This run uses the IHP SG13G2 PDK with a modified .lib file. The gates' delay, capacitance and power values were changed, so the results differ from those of the original IHP SG13G2. The other PDK files (.lef, .gds, wire RC) are unchanged.

File: src/rtl/lif_neuron_array.sv
// lif_neuron_array
//
// Array of N_NEURONS leaky integrate-and-fire neurons. They share a clock, a time-step strobe
// and a firing threshold. On every step cycle each non-refractory neuron works out
//   sum = (v >> LEAK_SHIFT) + current
// in WIDTH+1 bits and clips it to 2^WIDTH-1. If sum reaches threshold, the neuron spikes for
// one cycle and then ignores the next REFRACT step cycles. Refractory neurons ignore their
// input and hold their membrane potential.
//
// Build option:
//   LIF_SOFT_RESET_EN  defined   : post-spike membrane = sum - threshold (residual kept)
//                      undefined : post-spike membrane = 0 (hard reset, default)
//
// Ports:
//   clk        rising-edge clock for all state
//   rst        asynchronous active-low reset, clears membranes, counters and spikes
//   step       time-step strobe, one update of every neuron per cycle where high
//   threshold  unsigned firing threshold, sampled on every step cycle
//   current    per-neuron unsigned input, neuron i at [i*WIDTH +: WIDTH]
//   spike      registered one-cycle spike pulses, bit i = neuron i
//   state      registered membrane potentials, same packing as current

module lif_neuron_array #(
   parameter int unsigned N_NEURONS  = 4,
   parameter int unsigned WIDTH      = 8,
   parameter int unsigned LEAK_SHIFT = 1,
   parameter int unsigned REFRACT    = 2
) (
   input  logic                       clk,
   input  logic                       rst,
   input  logic                       step,
   input  logic [WIDTH-1:0]           threshold,
   input  logic [N_NEURONS*WIDTH-1:0] current,
   output logic [N_NEURONS-1:0]       spike,
   output logic [N_NEURONS*WIDTH-1:0] state
);

   // Refractory counter width. It is at least one bit so that REFRACT = 0 still builds.
   localparam int unsigned RW_RAW = $clog2(REFRACT + 1);
   localparam int unsigned RW     = (RW_RAW < 1) ? 1 : RW_RAW;

   localparam logic [RW-1:0] REFRACT_LOAD = RW'(REFRACT);
   localparam logic [RW-1:0] R_ONE        = RW'(1);

   for (genvar i = 0; i < N_NEURONS; i++) begin : g_neuron

      logic [WIDTH-1:0] v_q, v_d;
      logic [RW-1:0]    r_q, r_d;
      logic             spk_q, spk_d;

      logic [WIDTH-1:0] cur;
      logic [WIDTH-1:0] leaked;
      logic [WIDTH:0]   raw_sum;
      logic [WIDTH-1:0] sum;
      logic             fire;
      logic [WIDTH-1:0] post_spike;

      assign cur = current[i*WIDTH +: WIDTH];

      // Leak, integrate and clip. The extra top bit of raw_sum flags overflow.
      always_comb begin
         leaked  = v_q >> LEAK_SHIFT;
         raw_sum = {1'b0, leaked} + {1'b0, cur};
         sum     = raw_sum[WIDTH] ? {WIDTH{1'b1}} : raw_sum[WIDTH-1:0];
         fire    = (sum >= threshold);
`ifdef LIF_SOFT_RESET_EN
         // sum >= threshold whenever this is used, so the result cannot underflow.
         post_spike = sum - threshold;
`else
         post_spike = '0;
`endif
      end

      // Next-state logic. Without a step, membrane and counter hold and no spike is emitted.
      always_comb begin
         v_d   = v_q;
         r_d   = r_q;
         spk_d = 1'b0;
         if (step) begin
            if (r_q != '0) begin
               // Refractory: input ignored, only the step counter advances.
               r_d = r_q - R_ONE;
            end else if (fire) begin
               spk_d = 1'b1;
               v_d   = post_spike;
               r_d   = REFRACT_LOAD;
            end else begin
               v_d = sum;
            end
         end
      end

      always_ff @(posedge clk or negedge rst) begin
         if (!rst) begin
            v_q   <= '0;
            r_q   <= '0;
            spk_q <= 1'b0;
         end else begin
            v_q   <= v_d;
            r_q   <= r_d;
            spk_q <= spk_d;
         end
      end

      assign state[i*WIDTH +: WIDTH] = v_q;
      assign spike[i]                = spk_q;

   end : g_neuron

endmodule

File: config.mk
export PLATFORM = ihp-sg13g2
export DESIGN_NAME = lif_neuron_array
export DESIGN_NICKNAME = d
export VERILOG_FILES = /design/src/rtl/lif_neuron_array.sv
export SDC_FILE = /design/constraint.sdc
export NUM_CORES = 1
export LEC_CHECK = 0
export BUFFER_PORTS_ARGS = -buffer_cell sg13g2_buf_2
export CORE_ASPECT_RATIO = 2
export CORE_MARGIN = 18
export CORE_UTILIZATION = 60
export CTS_CLUSTER_DIAMETER = 200
export DETAILED_ROUTE_END_ITERATION = 8
export HOLD_SLACK_MARGIN = 0.15
export LIB_FILES = /design/modified/sg13g2_stdcell_typ_1p20V_25C.lib
export PLACE_DENSITY_LB_ADDON = 0.25
export SYNTH_ARGS = -nofsm -noshare
export SYNTH_HDL_FRONTEND = slang
export SYNTH_SLANG_ARGS = --single-unit
export TNS_END_PERCENT = 1
File: constraint.sdc
create_clock -name clk -period 1.9 [get_ports clk]
set_input_delay 0.38 -clock clk [delete_from_list [all_inputs] [get_ports clk]]
set_output_delay 0.38 -clock clk [all_outputs]
set_load 0.01 [all_outputs]
File: ihp-sg13g2_excerpts/config.mk
# From ihp-sg13g2/config.mk (excerpt)
# A value set with ?= is a default, which the design's own settings replace.
export DONT_USE_CELLS += \
sg13g2_lgcp_1 \
sg13g2_sighold \
sg13g2_slgcp_1 \
sg13g2_dfrbp_2
export CORE_MARGIN ?= 17.5
export PLACE_DENSITY ?= 0.65
export MIN_ROUTING_LAYER    ?= Metal2
export MAX_ROUTING_LAYER    ?= Metal5
File: ihp-sg13g2_excerpts/tech.lef
# From ihp-sg13g2/lef/sg13g2_tech.lef (excerpt)
LAYER Metal1
  TYPE ROUTING ;
  DIRECTION HORIZONTAL ;
  PITCH 0.42 ;
  WIDTH 0.16 ;
END Metal1
LAYER Metal2
  TYPE ROUTING ;
  DIRECTION VERTICAL ;
  PITCH 0.48 ;
  WIDTH 0.20 ;
END Metal2
LAYER Metal3
  TYPE ROUTING ;
  DIRECTION HORIZONTAL ;
  PITCH 0.42 ;
  WIDTH 0.20 ;
END Metal3
LAYER Metal4
  TYPE ROUTING ;
  DIRECTION VERTICAL ;
  PITCH 0.48 ;
  WIDTH 0.20 ;
END Metal4
LAYER Metal5
  TYPE ROUTING ;
  DIRECTION HORIZONTAL ;
  PITCH 0.42 ;
  WIDTH 0.20 ;
END Metal5
# From ihp-sg13g2/lef/sg13g2_stdcell.lef (excerpt)
SITE CoreSite
  CLASS CORE ;
  SIZE 0.48 BY 3.78 ;
END CoreSite
File: ihp-sg13g2_excerpts/setRC.tcl
# From ihp-sg13g2/setRC.tcl (excerpt)
# Resistance in kohm and capacitance in pF, per um of wire. Final timing uses extracted values instead.
set_layer_rc -layer Metal2 -resistance 2.53519E-03 -capacitance 1.69121E-04
set_layer_rc -layer Metal3 -resistance 1.54329E-03 -capacitance 1.82832E-04
set_layer_rc -layer Metal4 -resistance 6.31424E-04 -capacitance 1.66454E-04
set_layer_rc -layer Metal5 -resistance 6.84051E-04 -capacitance 8.57431E-05
set_wire_rc -signal -resistance 2.07259E-03 -capacitance 1.73072E-04
set_wire_rc -clock -resistance 2.48603E-03 -capacitance 1.44812E-04
File: ihp-sg13g2_excerpts/modified/cells.lib
/* modified .lib (not the original values) */
/* Excerpt of the modified library that the flow read. Cells: for some kinds of gate, the type with
   the most total area after synthesis of run 1. It also covers part of the worst setup path after
   layout of run 1. Delay tables are given for some arcs of that path, cut to the rows and columns
   near its slews and loads. Where several tables fit an arc's edges, the slowest sets its delay;
   tables that set no delay on this path are left out. Further tables are examples, with their first
   few index points only. Everything else is left out. */
/* /design/modified/sg13g2_stdcell_typ_1p20V_25C.lib (modified) */
library (sg13g2_stdcell_typ_1p20V_25C) {
  delay_model : table_lookup;
  capacitive_load_unit (1,pf);
  leakage_power_unit : "1pW";
  time_unit : "1ns";
  voltage_unit : "1V";
  nom_voltage : 1.2;
  power_lut_template (POWER_7x7ds1) {
    variable_1 : input_transition_time;
    variable_2 : total_output_net_capacitance;
  }
  lu_table_template (TIMING_DELAY_7x7ds1) {
    variable_1 : input_net_transition;
    variable_2 : total_output_net_capacitance;
  }
  power_lut_template (passive_POWER_7x1ds1) {
    variable_1 : input_transition_time;
  }
  cell (sg13g2_a21oi_1) {
    area : 9.072;
    cell_leakage_power : 93.8711;
    pin (Y) {
      direction : "output";
      function : "!((A1*A2)+B1)";
    }
    pin (A1) {
      direction : "input";
      capacitance : 0.0022303;
      rise_capacitance : 0.00220958;
      fall_capacitance : 0.00225102;
    }
    pin (A2) {
      direction : "input";
      capacitance : 0.00225662;
      rise_capacitance : 0.00229091;
      fall_capacitance : 0.00222234;
    }
    pin (B1) {
      direction : "input";
      capacitance : 0.00212993;
      rise_capacitance : 0.00218211;
      fall_capacitance : 0.00207776;
    }
  }
  cell (sg13g2_a221oi_1) {
    area : 14.5152;
    pin (Y) {
      direction : "output";
      function : "!((A1*A2)+(B1*B2)+C1)";
      timing () {
        related_pin : "C1";
        timing_sense : negative_unate;
        timing_type : combinational;
        when : "(A1 * !A2 * !B1 * !B2)";
        cell_fall (TIMING_DELAY_7x7ds1) {
          index_1 ("0.0966, 0.174, 0.3294");
          index_2 ("0.001, 0.0234");
          values ( \
            "0.0396879, 0.0973154", \
            "0.050442, 0.125036", \
            "0.064486, 0.166853" \
          );
        }
      }
    }
    pin (A1) {
      direction : "input";
      capacitance : 0.00219525;
      rise_capacitance : 0.00217652;
      fall_capacitance : 0.00221397;
    }
    pin (A2) {
      direction : "input";
      capacitance : 0.00222183;
      rise_capacitance : 0.00225756;
      fall_capacitance : 0.0021861;
    }
    pin (B1) {
      direction : "input";
      capacitance : 0.00216415;
      rise_capacitance : 0.002158;
      fall_capacitance : 0.00217031;
    }
    pin (B2) {
      direction : "input";
      capacitance : 0.00223524;
      rise_capacitance : 0.00228308;
      fall_capacitance : 0.0021874;
    }
    pin (C1) {
      direction : "input";
      capacitance : 0.00211337;
      rise_capacitance : 0.00217069;
      fall_capacitance : 0.00205604;
    }
  }
  cell (sg13g2_and2_1) {
    area : 9.072;
    cell_leakage_power : 155.499;
    pin (X) {
      direction : "output";
      function : "(A*B)";
    }
    pin (A) {
      direction : "input";
      capacitance : 0.00213575;
      rise_capacitance : 0.00213727;
      fall_capacitance : 0.00213422;
    }
    pin (B) {
      direction : "input";
      capacitance : 0.00213034;
      rise_capacitance : 0.00217518;
      fall_capacitance : 0.0020855;
    }
  }
  cell (sg13g2_and3_1) {
    area : 12.7008;
    pin (X) {
      direction : "output";
      function : "(A*B*C)";
      timing () {
        related_pin : "B";
        timing_sense : positive_unate;
        timing_type : combinational;
        cell_fall (TIMING_DELAY_7x7ds1) {
          index_1 ("0.0186, 0.0966");
          index_2 ("0.001, 0.0234, 0.039");
          values ( \
            "0.0479301, 0.090009, 0.115744", \
            "0.0748235, 0.117667, 0.143425" \
          );
        }
      }
    }
    pin (A) {
      direction : "input";
      capacitance : 0.00213;
      rise_capacitance : 0.00212402;
      fall_capacitance : 0.00213598;
    }
    pin (B) {
      direction : "input";
      capacitance : 0.0021121;
      rise_capacitance : 0.00214749;
      fall_capacitance : 0.00207672;
    }
    pin (C) {
      direction : "input";
      capacitance : 0.00211888;
      rise_capacitance : 0.00216435;
      fall_capacitance : 0.00207341;
    }
  }
  cell (sg13g2_buf_1) {
    area : 7.2576;
    cell_leakage_power : 90.4599;
    pin (X) {
      direction : "output";
      function : "A";
      timing () {
        related_pin : "A";
        timing_sense : positive_unate;
        timing_type : combinational;
        cell_rise (TIMING_DELAY_7x7ds1) {
          index_1 ("0.174, 0.3294");
          index_2 ("0.001, 0.0234");
          values ( \
            "0.116243, 0.191272", \
            "0.148857, 0.227028" \
          );
        }
      }
    }
    pin (A) {
      direction : "input";
      capacitance : 0.00203705;
      rise_capacitance : 0.00206346;
      fall_capacitance : 0.00201065;
    }
  }
  cell (sg13g2_dfrbpq_1) {
    area : 48.9888;
    cell_leakage_power : 469.675;
    pin (Q) {
      direction : "output";
      function : "IQ";
      timing () {
        related_pin : "CLK";
        timing_sense : non_unate;
        timing_type : rising_edge;
        cell_rise (TIMING_DELAY_7x7ds1) {
          index_1 ("0.0186, 0.0966");
          index_2 ("0.001, 0.0234");
          values ( \
            "0.12036, 0.170598", \
            "0.14929, 0.199971" \
          );
        }
      }
    }
    pin (CLK) {
      direction : "input";
      capacitance : 0.00254811;
      rise_capacitance : 0.0027318;
      fall_capacitance : 0.00233379;
      internal_power () {
        rise_power (passive_POWER_7x1ds1) {
          index_1 ("0.0186, 0.0966");
          values ( \
            "0.00872697, 0.0084218" \
          );
        }
      }
    }
    pin (D) {
      direction : "input";
      capacitance : 0.00130605;
      rise_capacitance : 0.00129677;
      fall_capacitance : 0.00131534;
    }
    pin (RESET_B) {
      direction : "input";
      capacitance : 0.00467973;
      rise_capacitance : 0.00468886;
      fall_capacitance : 0.00467211;
    }
    ff (IQ,IQN) {
      clear : "RESET_B'";
      clocked_on : "CLK";
      next_state : "D";
    }
  }
  cell (sg13g2_inv_1) {
    area : 5.4432;
    cell_leakage_power : 64.2633;
    pin (Y) {
      direction : "output";
      function : "!(A)";
      timing () {
        related_pin : "A";
        timing_sense : negative_unate;
        timing_type : combinational;
        cell_rise (TIMING_DELAY_7x7ds1) {
          index_1 ("0.0186, 0.0966, 0.174");
          index_2 ("0.001, 0.0234");
          values ( \
            "0.0197421, 0.081501", \
            "0.0382401, 0.122284", \
            "0.0474809, 0.154589" \
          );
        }
      }
    }
    pin (A) {
      direction : "input";
      capacitance : 0.00301082;
      rise_capacitance : 0.00306516;
      fall_capacitance : 0.0029565;
    }
  }
  cell (sg13g2_mux2_1) {
    area : 18.144;
    cell_leakage_power : 376.899;
    pin (X) {
      direction : "output";
      function : "(!S*A0)+(S*A1)";
      timing () {
        related_pin : "S";
        timing_sense : negative_unate;
        timing_type : combinational;
        when : "(A0 * !A1)";
        cell_fall (TIMING_DELAY_7x7ds1) {
          index_1 ("0.0186, 0.0966");
          index_2 ("0.001, 0.0234, 0.039");
          values ( \
            "0.0942528, 0.139185, 0.163751", \
            "0.116955, 0.161838, 0.186487" \
          );
        }
      }
    }
    pin (A0) {
      direction : "input";
      capacitance : 0.00261372;
      rise_capacitance : 0.00265363;
      fall_capacitance : 0.0025738;
    }
    pin (A1) {
      direction : "input";
      capacitance : 0.00271153;
      rise_capacitance : 0.00275129;
      fall_capacitance : 0.00267178;
    }
    pin (S) {
      direction : "input";
      capacitance : 0.00474729;
      rise_capacitance : 0.00479079;
      fall_capacitance : 0.00470379;
    }
  }
  cell (sg13g2_nand2_1) {
    area : 7.2576;
    cell_leakage_power : 108.057;
    pin (Y) {
      direction : "output";
      function : "!(A*B)";
      timing () {
        related_pin : "A";
        timing_sense : negative_unate;
        timing_type : combinational;
        cell_rise (TIMING_DELAY_7x7ds1) {
          index_1 ("0.0186, 0.0966, 0.174");
          index_2 ("0.001, 0.0234");
          values ( \
            "0.0168113, 0.0642766", \
            "0.0323421, 0.0958396", \
            "0.0400927, 0.120848" \
          );
        }
      }
    }
    pin (A) {
      direction : "input";
      capacitance : 0.00282821;
      rise_capacitance : 0.00286909;
      fall_capacitance : 0.00278734;
    }
    pin (B) {
      direction : "input";
      capacitance : 0.00291856;
      rise_capacitance : 0.00303411;
      fall_capacitance : 0.002803;
    }
  }
  cell (sg13g2_nor2_1) {
    area : 7.2576;
    cell_leakage_power : 94.5328;
    pin (Y) {
      direction : "output";
      function : "!(A+B)";
      internal_power () {
        related_pin : "B";
        rise_power (POWER_7x7ds1) {
          index_1 ("0.0186, 0.0966");
          index_2 ("0.001, 0.0234");
          values ( \
            "0.00122381, 0.00145271", \
            "0.0011781, 0.00131394" \
          );
        }
      }
    }
    pin (A) {
      direction : "input";
      capacitance : 0.00261498;
      rise_capacitance : 0.00259047;
      fall_capacitance : 0.00263949;
    }
    pin (B) {
      direction : "input";
      capacitance : 0.00251039;
      rise_capacitance : 0.00257378;
      fall_capacitance : 0.00244699;
    }
  }
  cell (sg13g2_nor4_1) {
    area : 10.8864;
    pin (Y) {
      direction : "output";
      function : "!(A+B+C+D)";
      timing () {
        related_pin : "C";
        timing_sense : negative_unate;
        timing_type : combinational;
        cell_rise (TIMING_DELAY_7x7ds1) {
          index_1 ("0.0186, 0.0966");
          index_2 ("0.001, 0.0234");
          values ( \
            "0.107395, 0.401003", \
            "0.133723, 0.429426" \
          );
        }
      }
    }
    pin (A) {
      direction : "input";
      capacitance : 0.0025686;
      rise_capacitance : 0.00253906;
      fall_capacitance : 0.00259814;
    }
    pin (B) {
      direction : "input";
      capacitance : 0.00258258;
      rise_capacitance : 0.00257473;
      fall_capacitance : 0.00259042;
    }
    pin (C) {
      direction : "input";
      capacitance : 0.0025562;
      rise_capacitance : 0.00256811;
      fall_capacitance : 0.00254429;
    }
    pin (D) {
      direction : "input";
      capacitance : 0.00243603;
      rise_capacitance : 0.00251504;
      fall_capacitance : 0.00235703;
    }
  }
  cell (sg13g2_o21ai_1) {
    area : 9.072;
    cell_leakage_power : 119.042;
    pin (Y) {
      direction : "output";
      function : "!((A1+A2)*B1)";
      timing () {
        related_pin : "A1";
        timing_sense : negative_unate;
        timing_type : combinational;
        cell_rise (TIMING_DELAY_7x7ds1) {
          index_1 ("0.0186, 0.0966");
          index_2 ("0.001, 0.0234");
          values ( \
            "0.0755309, 0.252699", \
            "0.107744, 0.289316" \
          );
        }
      }
      internal_power () {
        related_pin : "B1";
        rise_power (POWER_7x7ds1) {
          index_1 ("0.0186, 0.0966, 0.174");
          index_2 ("0.001, 0.0234, 0.039");
          values ( \
            "0.00150174, 0.00195714, 0.00195038", \
            "0.00136574, 0.00174785, 0.0017824", \
            "0.00149723, 0.00161957, 0.00174049" \
          );
        }
      }
    }
    pin (A1) {
      direction : "input";
      capacitance : 0.00249495;
      rise_capacitance : 0.00256349;
      fall_capacitance : 0.0024264;
    }
    pin (A2) {
      direction : "input";
      capacitance : 0.00247204;
      rise_capacitance : 0.00261038;
      fall_capacitance : 0.00233371;
    }
    pin (B1) {
      direction : "input";
      capacitance : 0.00237513;
      rise_capacitance : 0.00244172;
      fall_capacitance : 0.00230853;
    }
  }
  cell (sg13g2_or3_1) {
    area : 12.7008;
    cell_leakage_power : 136.554;
    pin (X) {
      direction : "output";
      function : "(A+B+C)";
      timing () {
        related_pin : "A";
        timing_sense : positive_unate;
        timing_type : combinational;
        cell_fall (TIMING_DELAY_7x7ds1) {
          index_1 ("0.0186, 0.0966, 0.174");
          index_2 ("0.001, 0.0234, 0.039");
          values ( \
            "0.0837679, 0.130983, 0.154843", \
            "0.100783, 0.148095, 0.17218", \
            "0.112661, 0.160719, 0.184828" \
          );
        }
      }
    }
    pin (A) {
      direction : "input";
      capacitance : 0.00262017;
      rise_capacitance : 0.00263086;
      fall_capacitance : 0.0026095;
    }
    pin (B) {
      direction : "input";
      capacitance : 0.00255291;
      rise_capacitance : 0.00259002;
      fall_capacitance : 0.00251579;
    }
    pin (C) {
      direction : "input";
      capacitance : 0.00242711;
      rise_capacitance : 0.00252438;
      fall_capacitance : 0.00232985;
    }
  }
  cell (sg13g2_xnor2_1) {
    area : 14.5152;
    cell_leakage_power : 161.657;
    pin (Y) {
      direction : "output";
      function : "!(A^B)";
      timing () {
        related_pin : "A";
        timing_sense : non_unate;
        timing_type : combinational;
        cell_rise (TIMING_DELAY_7x7ds1) {
          index_1 ("0.0186, 0.0966, 0.174");
          index_2 ("0.001, 0.0234, 0.039");
          values ( \
            "0.0511323, 0.17523, 0.259766", \
            "0.0770215, 0.205468, 0.290346", \
            "0.0931044, 0.231585, 0.317196" \
          );
        }
      }
    }
    pin (A) {
      direction : "input";
      capacitance : 0.00545314;
      rise_capacitance : 0.00548533;
      fall_capacitance : 0.00542094;
    }
    pin (B) {
      direction : "input";
      capacitance : 0.00493566;
      rise_capacitance : 0.00495632;
      fall_capacitance : 0.004915;
    }
  }
}
Results with the modified .lib:
## Word-level counts from Yosys, hierarchy flattened

Cells that the tools add are included.

| storage, ports and cells | value |
|---|---|
| flip-flop bits (word level) | 44 |
| latch bits | 0 |
| bits in writable memories | 0 |
| memory bits (read-only) | 0 |
| input bits | 43 |
| output and inout bits | 36 |
| logic and storage cells | 72 |
| memories | 0 |

| operators by class | value |
|---|---|
| add/sub/neg operators | 8 |
| multiply operators | 0 |
| divide/modulo/power cells | 0 |
| order comparisons | 4 |
| equality and inequality tests | 0 |
| shifts and indexed selects | 0 |
| mux-type cells | 28 |
| bitwise logic cells | 4 |
| reduce and logical (&&, ||, !) cells | 16 |

Operators with widths:

| kind | count |
|---|---|
| two-way mux 8 bit | 8 |
| adder 7 x 8 -> 9 bit | 4 |
| >= comparator 8 bit | 4 |
| two-way mux 2 bit | 8 |
| AND reduction 2 bit | 8 |
| nonzero test 2 bit | 8 |
| two-way mux 1 bit | 12 |
| subtractor 2 x 1 -> 2 bit, second input constant | 4 |
| inverter 1 bit | 4 |

## Logic depth before layout (Yosys ltp)

Gate-level depths: netlist of run 1.

| logic depth | value |
|---|---|
| depth after elaboration | 6 |
| mapped depth | 14 |

## Worst setup path after synthesis of run 1

No wires, ideal clock.

| timing path | value |
|---|---|
| path type | in2reg |
| from | input current[16] |
| to | register g_neuron[2].r_q[1] |
| data arrival time | 1.535 ns |
| data required time | 1.812 ns |
| slack | 0.277 ns |
| cell stages on the path | 14 |
| cells stage by stage | buf_8 > a22oi_1 > or3_1 > and3_1 > buf_2 > o21ai_1 > and2_1 > buf_1 > mux2_1 > nor4_1 > a221oi_1 > a21oi_1 > buf_4 > a21o_1 |

| on the way | value |
|---|---|
| cells in the longest elaborated chain, start to end | 5 |

RTL lines:

| what | line | RTL |
|---|---|---|
| start: declaration | 33 | `input logic [N_NEURONS*WIDTH-1:0] current,` |
| adder 7 x 8 -> 9 bit | 63 | `raw_sum = {1'b0, leaked} + {1'b0, cur};` |
| two-way mux 8 bit | 64 | `sum = raw_sum[WIDTH] ? {WIDTH{1'b1}} : raw_sum[WIDTH-1:0];` |
| >= comparator 8 bit | 65 | `fire = (sum >= threshold);` |
| nonzero test 2 bit (no line) | n/a |  |
| AND reduction 2 bit (no line) | n/a |  |
| end signal: assignment | 100 | `r_q <= r_d;` |
| end: declaration | 48 | `logic [RW-1:0] r_q, r_d;` |

No other way between the ends.
A chain may end at the register's enable or synchronous reset.

## Worst setup path in the final report of run 1

| timing path | value |
|---|---|
| from | input current[24] |
| to | register g_neuron[3].r_q[1] |

| on the way | value |
|---|---|
| cells in the longest elaborated chain, start to end | 5 |

RTL lines:

| what | line |
|---|---|
| adder 7 x 8 -> 9 bit | 63 |
| two-way mux 8 bit | 64 |
| >= comparator 8 bit | 65 |
| nonzero test 2 bit (no line) | n/a |
| AND reduction 2 bit (no line) | n/a |
| end signal: assignment | 100 |
| end: declaration | 48 |

No other way between the ends.

## The excerpt's cells in the synthesized netlist of run 1

Instances and area:

| library cell | count | area of all instances (um^2) |
|---|---|---|
| dfrbpq_1 | 44 | 2,155.5 |
| o21ai_1 | 77 | 698.5 |
| nor2_1 | 83 | 602.4 |
| a21oi_1 | 60 | 544.3 |
| nand2_1 | 70 | 508.0 |
| a221oi_1 | 22 | 319.3 |
| xnor2_1 | 22 | 319.3 |
| buf_1 | 35 | 254.0 |
| inv_1 | 36 | 196.0 |
| and2_1 | 20 | 181.4 |
| mux2_1 | 8 | 145.2 |
| nor4_1 | 12 | 130.6 |
| and3_1 | 9 | 114.3 |
| or3_1 | 8 | 101.6 |
| types not in the excerpt (22) | 211 | 2,283.6 |
| total | 717 | 8,554.1 |

## Cell delays on the worst setup path of the routed design of run 1

Loads are pin plus wire capacitance. Wire resistance can move a delay away from a plain table lookup.

| launch | value |
|---|---|
| path type | in2reg |
| arrival at the input port | 0.3800 ns |

Arc by arc:

| library cell | arc | transitions | wire delay to the input (ns) | slew at the input (ns) | fanout | load capacitance (pF) | cell delay (ns) |
|---|---|---|---|---|---|---|---|
| buf_2 | A to X | rise to rise | 0.0000 | 0.0001 | 7 | 0.0293 | 0.1009 |
| a22oi_1 | B2 to Y | rise to fall | 0.0002 | 0.0766 | 2 | 0.0083 | 0.0694 |
| or3_1 | A to X | fall to fall | 0.0001 | 0.0618 | 3 | 0.0092 | 0.1104 |
| and3_1 | B to X | fall to fall | 0.0001 | 0.0323 | 5 | 0.0208 | 0.0898 |
| o21ai_1 | A1 to Y | fall to rise | 0.0003 | 0.0547 | 2 | 0.0070 | 0.1384 |
| and2_1 | A to X | rise to rise | 0.0001 | 0.1231 | 5 | 0.0205 | 0.1214 |
| mux2_1 | S to X | rise to fall | 0.0003 | 0.0688 | 1 | 0.0036 | 0.1141 |
| nor4_1 | C to Y | fall to rise | 0.0000 | 0.0250 | 1 | 0.0066 | 0.1836 |
| a221oi_1 | C1 to Y | rise to fall | 0.0001 | 0.1853 | 2 | 0.0066 | 0.0705 |
| a21oi_1 | A2 to Y | fall to rise | 0.0000 | 0.0723 | 8 | 0.0361 | 0.2229 |
| buf_1 | A to X | rise to rise | 0.0004 | 0.2497 | 2 | 0.0085 | 0.1577 |
| a21o_1 | B1 to X | rise to rise | 0.0001 | 0.0559 | 1 | 0.0026 | 0.0585 |

| end of the path | value |
|---|---|
| data arrival time | 1.8195 ns |
| data required time | 2.0069 ns |
| slack | 0.1874 ns |

Results with the modified .lib:
==> metrics.md, run 1 <==
| Metric | Value |
|---|---|
| Min-delay src | `g_neuron[0].v_q[0]$_DFFE_PN0P_` |
| Die area | `between 0.02 and 0.025 mm2` |
| Ys Warns | `1` |
| DR WL/cell | `about 24 um` |
| Post-CTS Hold Fix Bufs | `0` |
| Peak supply drop | `around 6500 uV` |
| Clock Skew | `0.00317 ns` |
| Vias in the first global route | `around 4.7k` |
| Leak pwr | `around 340 nW` |
| Tot Pwr | `roughly 4.9 mW` |
| Synthesized cell area | `0.00855 mm2` |
| Crit-path max FO | `8` |
| Flop2flop setup slack | `approximately 0.28 ns` |
| DRC errors left | `0` |
| Setup crit end kind | `flip-flop` |
| CTS buffer count | `9` |
| Slowest CP cell | `a21oi_1` |
| Antenna violations before repair | `0` |
| Detailed placer's ending HPWL | `roughly 15000 um` |
| Share of the synthesized area in the top cell type | `around a quarter` |
| Fmax | `approximately 580 MHz` |
| TritonCTS clock tree | `built` |
| Rel. slew slack | `slightly below 90%` |
| Cells after Synth | `roughly 720` |
| Synth top area cells | `dfrbpq_1 (25%), o21ai_1 (8.2%), nor2_1 (7.0%), a21oi_1 (6.4%), nand2_1 (5.9%)` |
| Antenna viol nets, final | `0` |
| DRT Pass-1 Iters | `4` |
| Routed vias/inst | `around 7` |
| Hold EP | `g_neuron[0].v_q[0]$_DFFE_PN0P_` |
| Post-CTS sizing | `0` |
| Number of nets in the layout | `823` |
| GPL Wtd Cong | `slightly below 0.5` |
| Slew @ Worst Pin | `approximately 0.28 ns` |
| Cells on worst reg2reg path | `10` |
| Num tapcells | `0` |
| CP Class | `input pin to flip-flop` |
| Hold Crit Class | `flip-flop to flip-flop` |
| DIE HEIGHT | `about 200 um` |
| Run status | `finished clean` |
| Antenna fix cells | `0` |
| Gr ovfl total | `0` |
| Final Slew Violations | `0` |
| Worst-Skew Late Latency | `roughly 0.19 ns` |
| RSZ-0062 raised after global routing | `false` |
| CP startpoint kind | `input pin` |
| Row cnt | `44` |
| Fin. Hold Viols | `0` |
| Hold Crit Depth | `2` |
| Max-Cap Viols | `0` |
| Largest net degree at the start of global routing | `9` |
| First-pass GRT wire length | `between 20000 and 30000 um` |
| Critical path, cell by cell | `buf_2, a22oi_1, or3_1, and3_1, o21ai_1, and2_1, mux2_1, nor4_1, a221oi_1, a21oi_1, buf_1, a21o_1` |
| WP data arrival | `~1.8 ns` |
| PortBufs | `78` |
| Layout cell share with drive strength beyond 1 | `12.9%` |
| CTS Sinks | `44` |
| Most common cell after layout, fill and taps aside | `nor2_1` |
| Largest stage delay, worst path | `0.22 ns` |
| Placeable core region | `approximately 0.014 mm2` |
| Routed vias | `around 5.3k` |
| Die width | `120 um` |
| # H-tree levels | `3` |
| Deepest clock path buffer count | `2` |
| DR iter-0 viols | `~380` |
| WP buf/inv | `2` |
| Dominant cell type by area after synthesis | `dfrbpq_1` |
| Fin Hold WS | `0.231 ns` |
| Synth cell types | `36` |
| Sequential share of the synthesized area | `25.2%` |
| Final core occ | `around 65%` |
| Synth Register Bits | `44` |
| Final setup vio count | `0` |
| Post-Syn Nets | `760` |
| Initial Util | `between 60% and 70%` |
| Final min period | `1.71 ns` |
| Area growth syn-to-layout | `6.36%` |
| Clock Tree Root | `buf_8` |
| Post-CTS Setup Inserts | `0` |
| Req. time, crit path | `roughly 2.0 ns` |
| I/O pins | `a little under 80` |
| P per Cell Area | `about 540 mW/mm2` |
| GRT Total Usage | `between 10% and 20%` |
| Max-fanout violation count | `0` |
| Most frequent cells in the layout | `nor2_1 (83), buf_2 (79), o21ai_1 (77), nand2_1 (70), a21oi_1 (60)` |
| Worst flop-to-flop path startpoint | `g_neuron[0].v_q[2]$_DFFE_PN0P_` |
| Reg2reg end | `g_neuron[0].v_q[3]$_DFFE_PN0P_` |
| Crit path max-delay family | `compound AO/OA/AOI/OAI gates` |
| CTS clock-pin slew for the worst setup and hold paths | `about 0.030 ns` |
| Syn avg cell area | `11.9 um2` |
| Period Utilization, post-route | `between 90% and 100%` |
| DRT Wirelength | `approximately 19000 um` |
| Setup TNS | `0 ns` |
## cell usage after synthesis (all sizes together)
cell type	instances
a21o	14
a21oi	60
a221oi	22
a22oi	20
and2	20
and3	9
and4	2
buf	59
dfrbpq	44
dlygate4sd2	1
inv	38
mux2	8
nand2	70
nand2b	31
nand3	32
nand3b	6
nand4	9
nor2	86
nor2b	10
nor3	38
nor4	12
o21ai	77
or2	12
or3	9
or4	1
xnor2	22
xor2	5
## report_power, final
group          internal (mW)  switching [mW]
Combinational          0.987            1.59
Sequential              1.45           0.274
Clock                  0.327           0.237
Total                   2.77            2.10
## tightest hold or removal path, delay by kind of cell, from the launching register on
family / cells / cell delay (ns)
DFF: 1 / 0.14
and+or+nand+nor: 1 / 0.02
AOI/OAI and AO/OA: 1 / 0.04
## layout make-up
| class | count | area [um2] |
|---|---|---|
| inverters | 38 | 210 |
| multi-input cells | 575 | 5540 |
| flip-flops and latches | 44 | 2160 |
| repair buffers | 112 | 963 |
| fillers | 779 | 4870 |
| clock inverters | 4 | 21.8 |
| clock buffers | 9 | 212 |
## per-layer routing
layer   GRT usage (%)  up-vias  routed length, um
Metal5              0        -                  0
Metal4          0.801        0               1760
Metal3           12.6      288               6630
Metal2           30.6     2400              10500
Metal1              -     2655                  -
## metrics by stage
step	area, um2	setup WS (ns)	cells
2_1_floorplan	8550	0.277	717
3_3_place_gp	8870	0.0442	769
3_5_place_dp	8870	0.00977	769
4_1_cts	9100	0.221	782
5_1_grt	9100	0.0773	782
6_report	9100	0.187	782
## sequential cells by signal, indices dropped and copies added (netlist names)
register,flops
g_neuron.v_q,32
g_neuron.spk_q,4
g_neuron.r_q,8
## how the worst max path moves through the flow
stage                     start                              to  slack (ns)  depth (start not counted)
floorplan           current[16]  g_neuron[2].r_q[1]$_DFFE_PN0P_        0.28                         14
global placement    current[24]  g_neuron[3].r_q[1]$_DFFE_PN0P_        0.04                         12
detailed placement  current[24]  g_neuron[3].r_q[1]$_DFFE_PN0P_        0.01                         12
CTS                 current[24]  g_neuron[3].v_q[6]$_DFFE_PN0P_        0.22                         12
global route         current[0]  g_neuron[0].v_q[3]$_DFFE_PN0P_        0.08                         11
finish              current[24]  g_neuron[3].r_q[1]$_DFFE_PN0P_        0.19                         12
## cells by family after synthesis
logic type	synth area share [%]
simple gates	35.5
xor+xnor	4.58
buf+inv	10.1
compound gates	22.9
mux	1.70
flops	25.2
No activity file was read; power rests on OpenSTA's default activity.
==> run 2: changes to the inputs <==
--- a/config.mk
+++ b/config.mk
@@ -6,14 +6,14 @@
 export NUM_CORES = 1
 export LEC_CHECK = 0
 export BUFFER_PORTS_ARGS = -buffer_cell sg13g2_buf_2
-export CORE_ASPECT_RATIO = 2
 export CORE_MARGIN = 18
-export CORE_UTILIZATION = 60
+export CORE_UTILIZATION = 36
 export CTS_CLUSTER_DIAMETER = 200
 export DETAILED_ROUTE_END_ITERATION = 8
 export HOLD_SLACK_MARGIN = 0.15
 export LIB_FILES = /design/modified/sg13g2_stdcell_typ_1p20V_25C.lib
 export PLACE_DENSITY_LB_ADDON = 0.25
+export SKIP_LAST_GASP = 1
 export SYNTH_ARGS = -nofsm -noshare
 export SYNTH_HDL_FRONTEND = slang
 export SYNTH_SLANG_ARGS = --single-unit
Results with the modified .lib:
==> metrics.md, run 2 (synthesis results as in run 1) <==
| Metric | Value |
|---|---|
| Run status | `finished clean` |
| Setup TNS | `0 ns (unchanged)` |
| DR iter-0 viols | `265 (-30%)` |
| GRT Total Usage | `7.24% (-3.3 points)` |
| TritonCTS clock tree | `built` |
| Final min period | `1.74 ns (+0.0268 ns)` |
| DIE HEIGHT | `190 um (-7.2%)` |
| Worst setup path start | `current[24]` |
| Largest net degree at the start of global routing | `9 (unchanged)` |
| Rel. slew slack | `89.3% (+0.30 points)` |
| CP startpoint kind | `input pin` |
| Placeable core region | `0.0232 mm2 (+66%)` |
| Flop2flop setup slack | `0.23 ns (-0.05 ns)` |
| Post-Place Setup Slack | `0.00196 ns (-0.00781 ns)` |
| Largest stage delay, worst path | `0.20 ns (-0.02 ns)` |
| Deepest clock path buffer count | `2 (unchanged)` |
| DP Area | `0.00887 mm2 (about the same)` |
| Largest regs | `g_neuron.v_q (32), g_neuron.r_q (8), g_neuron.spk_q (4)` |
| Setup crit end kind | `flip-flop` |
| # H-tree levels | `3 (unchanged)` |
| Most frequent cells in the layout | `nor2_1 (83), buf_2 (80), o21ai_1 (77), nand2_1 (70), a21oi_1 (60)` |
| Fin. Hold Viols | `0 (unchanged)` |
| CTS Sinks | `44 (unchanged)` |
| DR WL/cell | `25.0 um (+3.9%)` |
| Area growth syn-to-layout | `6.38% (about the same)` |
| Hold Crit Class | `flip-flop to flip-flop` |
| Antenna violations before repair | `0 (unchanged)` |
| Reg2reg end | `g_neuron[3].v_q[0]$_DFFE_PN0P_` |
| Routed vias | `5166 (-3.3%)` |
| Die width | `190 um (+58%)` |
| Post-CTS Hold Fix Bufs | `0 (unchanged)` |
| Slowest CP cell | `o21ai_1` |
| Final core occ | `39.2% (-26 points)` |
| Post-CTS sizing | `0 (unchanged)` |
| Most common cell after layout, fill and taps aside | `nor2_1` |
| Vias in the first global route | `4973 (+5.3%)` |
| Placed Cells | `770 (+0.13%)` |
| Fmax | `575 MHz (-1.5%)` |
| Gr ovfl total | `0 (unchanged)` |
| Leak pwr | `918 nW (+170%)` |
| Die area | `0.0362 mm2 (+47%)` |
| Final Slew Violations | `0 (unchanged)` |
| Detailed placer's ending HPWL | `15900 um (+3.3%)` |
| WP data arrival | `1.82 ns (about the same)` |
| Layout cell share with drive strength beyond 1 | `12.9% (-0.016 points)` |
| Critical path, cell by cell | `buf_2, a22oi_1, or3_1, and3_1, o21ai_1, nand2_1, o21ai_1, a22oi_1, a221oi_1, a21oi_1, buf_2, nor3_1` |
| Initial Util | `36.8% (-24 points)` |
| DRC errors left | `0 (unchanged)` |
| Final std cells w/o fill | `783 (+0.13%)` |
| Num tapcells | `0 (unchanged)` |
| Critical Path Sink | `g_neuron[3].v_q[0]$_DFFE_PN0P_` |
| Post-CTS Setup Inserts | `0 (unchanged)` |
| Worst-Skew Late Latency | `0.19 ns (about the same)` |
| Req. time, crit path | `1.98 ns (-0.03 ns)` |
| Reg with most FFs | `g_neuron.v_q` |
| CTS clock-pin slew for the worst setup and hold paths | `0.03 ns (about the same)` |
| Row cnt | `40 (-9.1%)` |
| Worst flop-to-flop path startpoint | `g_neuron[3].v_q[1]$_DFFE_PN0P_` |
| Max-fanout violation count | `0 (unchanged)` |
| DRT Pass-1 Iters | `5 (+1)` |
| Antenna fix cells | `0 (unchanged)` |
| Finished Cell Area | `0.00910 mm2 (about the same)` |
| CP Class | `input pin to flip-flop` |
| Crit-path max FO | `8 (unchanged)` |
| RSZ-0062 raised after global routing | `false` |
| Peak supply drop | `4060 uV (-38%)` |
| DRT Wirelength | `19600 um (+4.0%)` |
| P per Cell Area | `534 mW/mm2 (-0.28%)` |
| Slew @ Worst Pin | `0.268 ns (-0.00751 ns)` |
| Cells on worst reg2reg path | `11 (+1)` |
| GPL Wtd Cong | `0.501 (+1.1%)` |
| Period Utilization, post-route | `91.5% (+1.4 points)` |
| Number of nets in the layout | `824 (+0.12%)` |
| Max reg flops | `32 (unchanged)` |
| Antenna viol nets, final | `0 (unchanged)` |
| Clock Skew | `0.00297 ns (-0.000204 ns)` |
| Max-Cap Viols | `0 (unchanged)` |
| Routed vias/inst | `6.60 (-3.4%)` |
| Slack of the critical path | `0.161 ns (-0.0268 ns)` |
| Clock Tree Root | `buf_8` |
| PortBufs | `78 (unchanged)` |
| CTS buffer count | `9 (unchanged)` |
| First-pass GRT wire length | `31200 um (+5.2%)` |
| I/O pins | `79 (unchanged)` |
| Final setup vio count | `0 (unchanged)` |
run 2: cell count changes in the layout (fill, tap and decap cells not counted):
cell	previous run	this run
buf_4	1	0
buf_2	79	80
buf_1	32	33
run 2: area by class of cell:
cell class,instances,area [um2]
Inverter,38,210
Multi-Input combinational cell,575,5540
Fill cell,1560,14100
Timing Repair Buffer,113,965
Clock buffer,9,212
Sequential cell,44,2160
Clock inverter,4,21.8
run 2: how the worst min path moves through the flow:
stage,start,endpoint,slack (ns),cells past startpoint
after floorplan,g_neuron[0].r_q[0]$_DFFE_PN0P_,g_neuron[0].r_q[0]$_DFFE_PN0P_,0.21,2
after global placement,g_neuron[1].r_q[0]$_DFFE_PN0P_,g_neuron[1].r_q[0]$_DFFE_PN0P_,0.22,2
final,g_neuron[1].r_q[0]$_DFFE_PN0P_,g_neuron[1].r_q[0]$_DFFE_PN0P_,0.23,2
after CTS,g_neuron[1].r_q[0]$_DFFE_PN0P_,g_neuron[1].r_q[0]$_DFFE_PN0P_,0.23,2
after detailed placement,g_neuron[1].r_q[0]$_DFFE_PN0P_,g_neuron[1].r_q[0]$_DFFE_PN0P_,0.22,2
after global routing,g_neuron[0].r_q[0]$_DFFE_PN0P_,g_neuron[0].r_q[0]$_DFFE_PN0P_,0.25,2
run 2: report_power, final:
part	switching (mW)	internal, mW
sequential	0.280	1.45
combinational	1.57	0.984
clock	0.240	0.328
total	2.09	2.77
run 2: metrics by stage:
stage / total power [mW] / hold WS (ns)
2_1_floorplan: 3.60 / 0.209
3_5_place_dp: 4.29 / 0.221
6_report: 4.86 / 0.228
4_1_cts: 4.88 / 0.229
5_1_grt: 5.33 / 0.245
3_3_place_gp: 4.22 / 0.220
run 2: critical path, delay by kind of cell:
kind / cells / cell delay [ns]
AO/OA/AOI/OAI: 6 / 0.74
buffers and inverters: 2 / 0.26
AND/OR/NAND/NOR: 4 / 0.43
run 2: layer usage:
| layer | wire length (um) | vias to the layer above | GRT usage [%] |
|---|---|---|---|
| Metal1 | - | 2659 | - |
| Metal3 | 8610 | 154 | 11.4 |
| Metal5 | 22 | - | 0 |
| Metal2 | 10200 | 2351 | 18.4 |
| Metal4 | 796 | 2 | 0.0124 |
==> run 3: changes to the inputs <==
--- a/config.mk
+++ b/config.mk
@@ -5,6 +5,7 @@
 export SDC_FILE = /design/constraint.sdc
 export NUM_CORES = 1
 export LEC_CHECK = 0
+export ABC_AREA = 1
 export BUFFER_PORTS_ARGS = -buffer_cell sg13g2_buf_2
 export CORE_MARGIN = 18
 export CORE_UTILIZATION = 36
Results with the modified .lib:
==> metrics.md, run 3 <==
| Metric | Value |
|---|---|
| Gr ovfl total | `0 (unchanged)` |
| Post-Syn Nets | `543 (-29%)` |
| Clock Skew | `0.00734 ns (+0.00438 ns)` |
| CP startpoint kind | `input pin` |
| Top cells by count, synth | `nand2_1 (120), inv_1 (62), a21oi_1 (55), dfrbpq_1 (44), nand3_1 (38)` |
| Synth cell types | `29 (-19%)` |
| WP data arrival | `1.71 ns (-0.11 ns)` |
| Post-CTS Setup Inserts | `0 (unchanged)` |
| Cells after Synth | `500 (-30%)` |
| CTS Sinks | `44 (unchanged)` |
| RSZ-0062 raised after global routing | `false` |
| Die area | `0.0283 mm2 (-22%)` |
| Share of the synthesized area in the top cell type | `34.2% (+9.0 points)` |
| GPL Wtd Cong | `0.490 (-2.1%)` |
| TritonCTS clock tree | `built` |
| Reg2reg end | `g_neuron[1].v_q[6]$_DFFE_PN0P_` |
| GRT Total Usage | `6.57% (-0.67 points)` |
| DRC errors left | `0 (unchanged)` |
| Clock Tree Root | `buf_4` |
| Num tapcells | `0 (unchanged)` |
| P per Cell Area | `559 mW/mm2 (+4.7%)` |
| Post-CTS Hold Fix Bufs | `0 (unchanged)` |
| Max-fanout violation count | `0 (unchanged)` |
| Slew @ Worst Pin | `0.410 ns (+0.143 ns)` |
| Ys Warns | `1 (unchanged)` |
| Sequential share of the synthesized area | `34.2% (+9.0 points)` |
| Req. time, crit path | `2.08 ns (+0.10 ns)` |
| Number of nets in the layout | `634 (-23%)` |
| Placeable core region | `0.0170 mm2 (-27%)` |
| Worst flop-to-flop path startpoint | `g_neuron[1].v_q[3]$_DFFE_PN0P_` |
| CTS clock-pin slew for the worst setup and hold paths | `0.05 ns (+0.02 ns)` |
| Top FF cell, synth | `dfrbpq_1` |
| Flop2flop setup slack | `0.37 ns (+0.14 ns)` |
| Tot Pwr | `3.95 mW (-19%)` |
| Routed vias | `3221 (-38%)` |
| Rel. slew slack | `83.6% (-5.7 points)` |
| Min-delay src | `g_neuron[3].v_q[0]$_DFFE_PN0P_` |
| Synth Register Bits | `44 (unchanged)` |
| Hold EP | `g_neuron[3].v_q[0]$_DFFE_PN0P_` |
| Detailed placer's ending HPWL | `10700 um (-33%)` |
| Hold Crit Depth | `2 (unchanged)` |
| DR WL/cell | `22.4 um (-11%)` |
| Hold Crit Class | `flip-flop to flip-flop` |
| Most frequent cells in the layout | `nand2_1 (120), buf_2 (79), inv_1 (66), a21oi_1 (55), dfrbpq_1 (44)` |
| Final min period | `1.54 ns (-0.203 ns)` |
| Initial Util | `37.1% (+0.29 points)` |
| Most frequent cell after synthesis | `nand2_1` |
| DR iter-0 viols | `182 (-31%)` |
| # H-tree levels | `3 (unchanged)` |
| Die width | `168 um (-12%)` |
| Antenna viol nets, final | `0 (unchanged)` |
| Setup crit end kind | `flip-flop` |
| Antenna violations before repair | `0 (unchanged)` |
| Area growth syn-to-layout | `12.3%` |
| DIE HEIGHT | `168 um (-12%)` |
| DRT Wirelength | `13300 um (-32%)` |
| Largest regs | `g_neuron.v_q (32), g_neuron.r_q (8), g_neuron.spk_q (4)` |
| Worst-Skew Late Latency | `0.26 ns (+0.07 ns)` |
| Largest net degree at the start of global routing | `9 (unchanged)` |
| Layout cell share with drive strength beyond 1 | `23.1% (+10 points)` |
| Peak supply drop | `20000 uV (+390%)` |
| Post-CTS sizing | `0 (unchanged)` |
| Max reg flops | `32 (unchanged)` |
| CTS buffer count | `9 (unchanged)` |
| Synthesized cell area | `0.00630 mm2 (-26%)` |
| Vias in the first global route | `3407 (-31%)` |
| DRT Pass-1 Iters | `4 (-1)` |
| Deepest clock path buffer count | `2 (unchanged)` |
| I/O pins | `79 (unchanged)` |
| Dominant cell type by area after synthesis | `dfrbpq_1` |
| Most common cell after layout, fill and taps aside | `nand2_1` |
| Routed vias/inst | `5.43 (-18%)` |
| Fillers | `1117 (-28%)` |
| Cells on worst reg2reg path | `23 (+12)` |
| Row cnt | `34 (-15%)` |
| Leak pwr | `650 nW (-29%)` |
| Setup TNS | `0 ns (unchanged)` |
| Period Utilization, post-route | `80.9% (-11 points)` |
| Final setup vio count | `0 (unchanged)` |
| Syn avg cell area | `12.6 um2 (+5.6%)` |
| Final Slew Violations | `0 (unchanged)` |
| Max-Cap Viols | `0 (unchanged)` |
| First-pass GRT wire length | `21200 um (-32%)` |
| Fin. Hold Viols | `0 (unchanged)` |
| Fmax | `651 MHz (+13%)` |
| Antenna fix cells | `0 (unchanged)` |
| Crit-path max FO | `7 (-1)` |
| Synth top area cells | `dfrbpq_1 (34%), nand2_1 (14%), a21oi_1 (7.9%), nand2_2 (6.2%), nand3_1 (5.5%)` |
| Run status | `finished clean` |
| Reg with most FFs | `g_neuron.v_q` |
| CP Class | `input pin to flip-flop` |
| PortBufs | `78 (unchanged)` |
[run 3: cell types whose count changed in the layout (fill, tap and decap cells not counted), sizes merged, moves of 12 or more]
cell    delta
nand2b    -26
nor2      -83
nor3      -34
and2      -19
a221oi    -21
nand2     +86
o21ai     -54
a22oi     -17
nor4      -12
inv       +29
buf       -17
xor2      +18
[run 3: area by class of cell]
class | instances | area, um2 | share of cell area, %
Clock buffer | 9 | 131 | 1.85
Clock inverter | 4 | 21.8 | 0.308
Inverter | 67 | 374 | 5.28
Multi-Input combinational cell | 373 | 3550 | 50.2
Sequential cell | 44 | 2160 | 30.5
Timing Repair Buffer | 96 | 840 | 11.9
[run 3: worst max-delay path by stage]
stage | startpoint | to | slack [ns]
after global routing | g_neuron[1].v_q[1]$_DFFE_PN0P_ | g_neuron[1].v_q[6]$_DFFE_PN0P_ | 0.20
after floorplan | current[10] | g_neuron[1].v_q[0]$_DFFE_PN0P_ | 0.47
after global placement | current[8] | g_neuron[1].v_q[6]$_DFFE_PN0P_ | 0.17
after detailed placement | current[8] | g_neuron[1].v_q[6]$_DFFE_PN0P_ | 0.10
final | current[8] | g_neuron[1].v_q[6]$_DFFE_PN0P_ | 0.36
after CTS | g_neuron[1].v_q[3]$_DFFE_PN0P_ | g_neuron[1].v_q[0]$_DFFE_PN0P_ | 0.37
[run 3: worst max-delay path, cell delays in order]
cell,delay (ns)
buf_2,0.08
nand2_2,0.04
inv_1,0.03
a21oi_1,0.07
or2_1,0.06
nand2_2,0.04
nand2_1,0.03
nand2_2,0.04
nand2_1,0.03
nand2_2,0.05
a21oi_2,0.05
nor2b_2,0.04
nand2_2,0.05
buf_1,0.15
nand2_1,0.07
a21oi_1,0.06
nand2_1,0.05
nand2b_1,0.03
nand2_1,0.03
nand2_1,0.02
nand2_1,0.04
nand2_2,0.05
buf_1,0.13
nand3_1,0.07
inv_1,0.03
[run 3: per-stage QoR]
step,cells,cell area (um2),worst slack (ns),utilization (%),hold slack (ns)
2_1_floorplan,500,6300,0.469,-,0.218
3_3_place_gp,580,6920,0.175,40.8,0.220
3_5_place_dp,580,6920,0.105,40.8,0.222
4_1_cts,593,7070,0.365,41.7,0.240
5_1_grt,593,7070,0.200,41.7,0.244
6_report,593,7070,0.363,41.7,0.238
[run 3: kinds of logic after synthesis]
group                  after synthesis  share of synthesized area (%)
XOR/XNOR                            39                           8.99
buffers and inverters               83                           9.36
AND/OR/NAND/NOR                    238                           32.1
flip-flops                          44                           34.2
AO/OA/AOI/OAI                       92                           14.1
multiplexers                         4                           1.15
[run 3: report_power, final]
part | internal [mW] | switching [mW]
clock network | 0.166 | 0.213
logic | 0.707 | 1.26
registers | 1.41 | 0.195
total | 2.29 | 1.67
[run 3: metal layers]
metal   up-vias  wire length (um)  GRT usage, %
Metal3       34              6030          10.9
Metal4        0               202             0
Metal5        -                 0             0
Metal2     1375              7060          16.0
Metal1     1812                 -             -
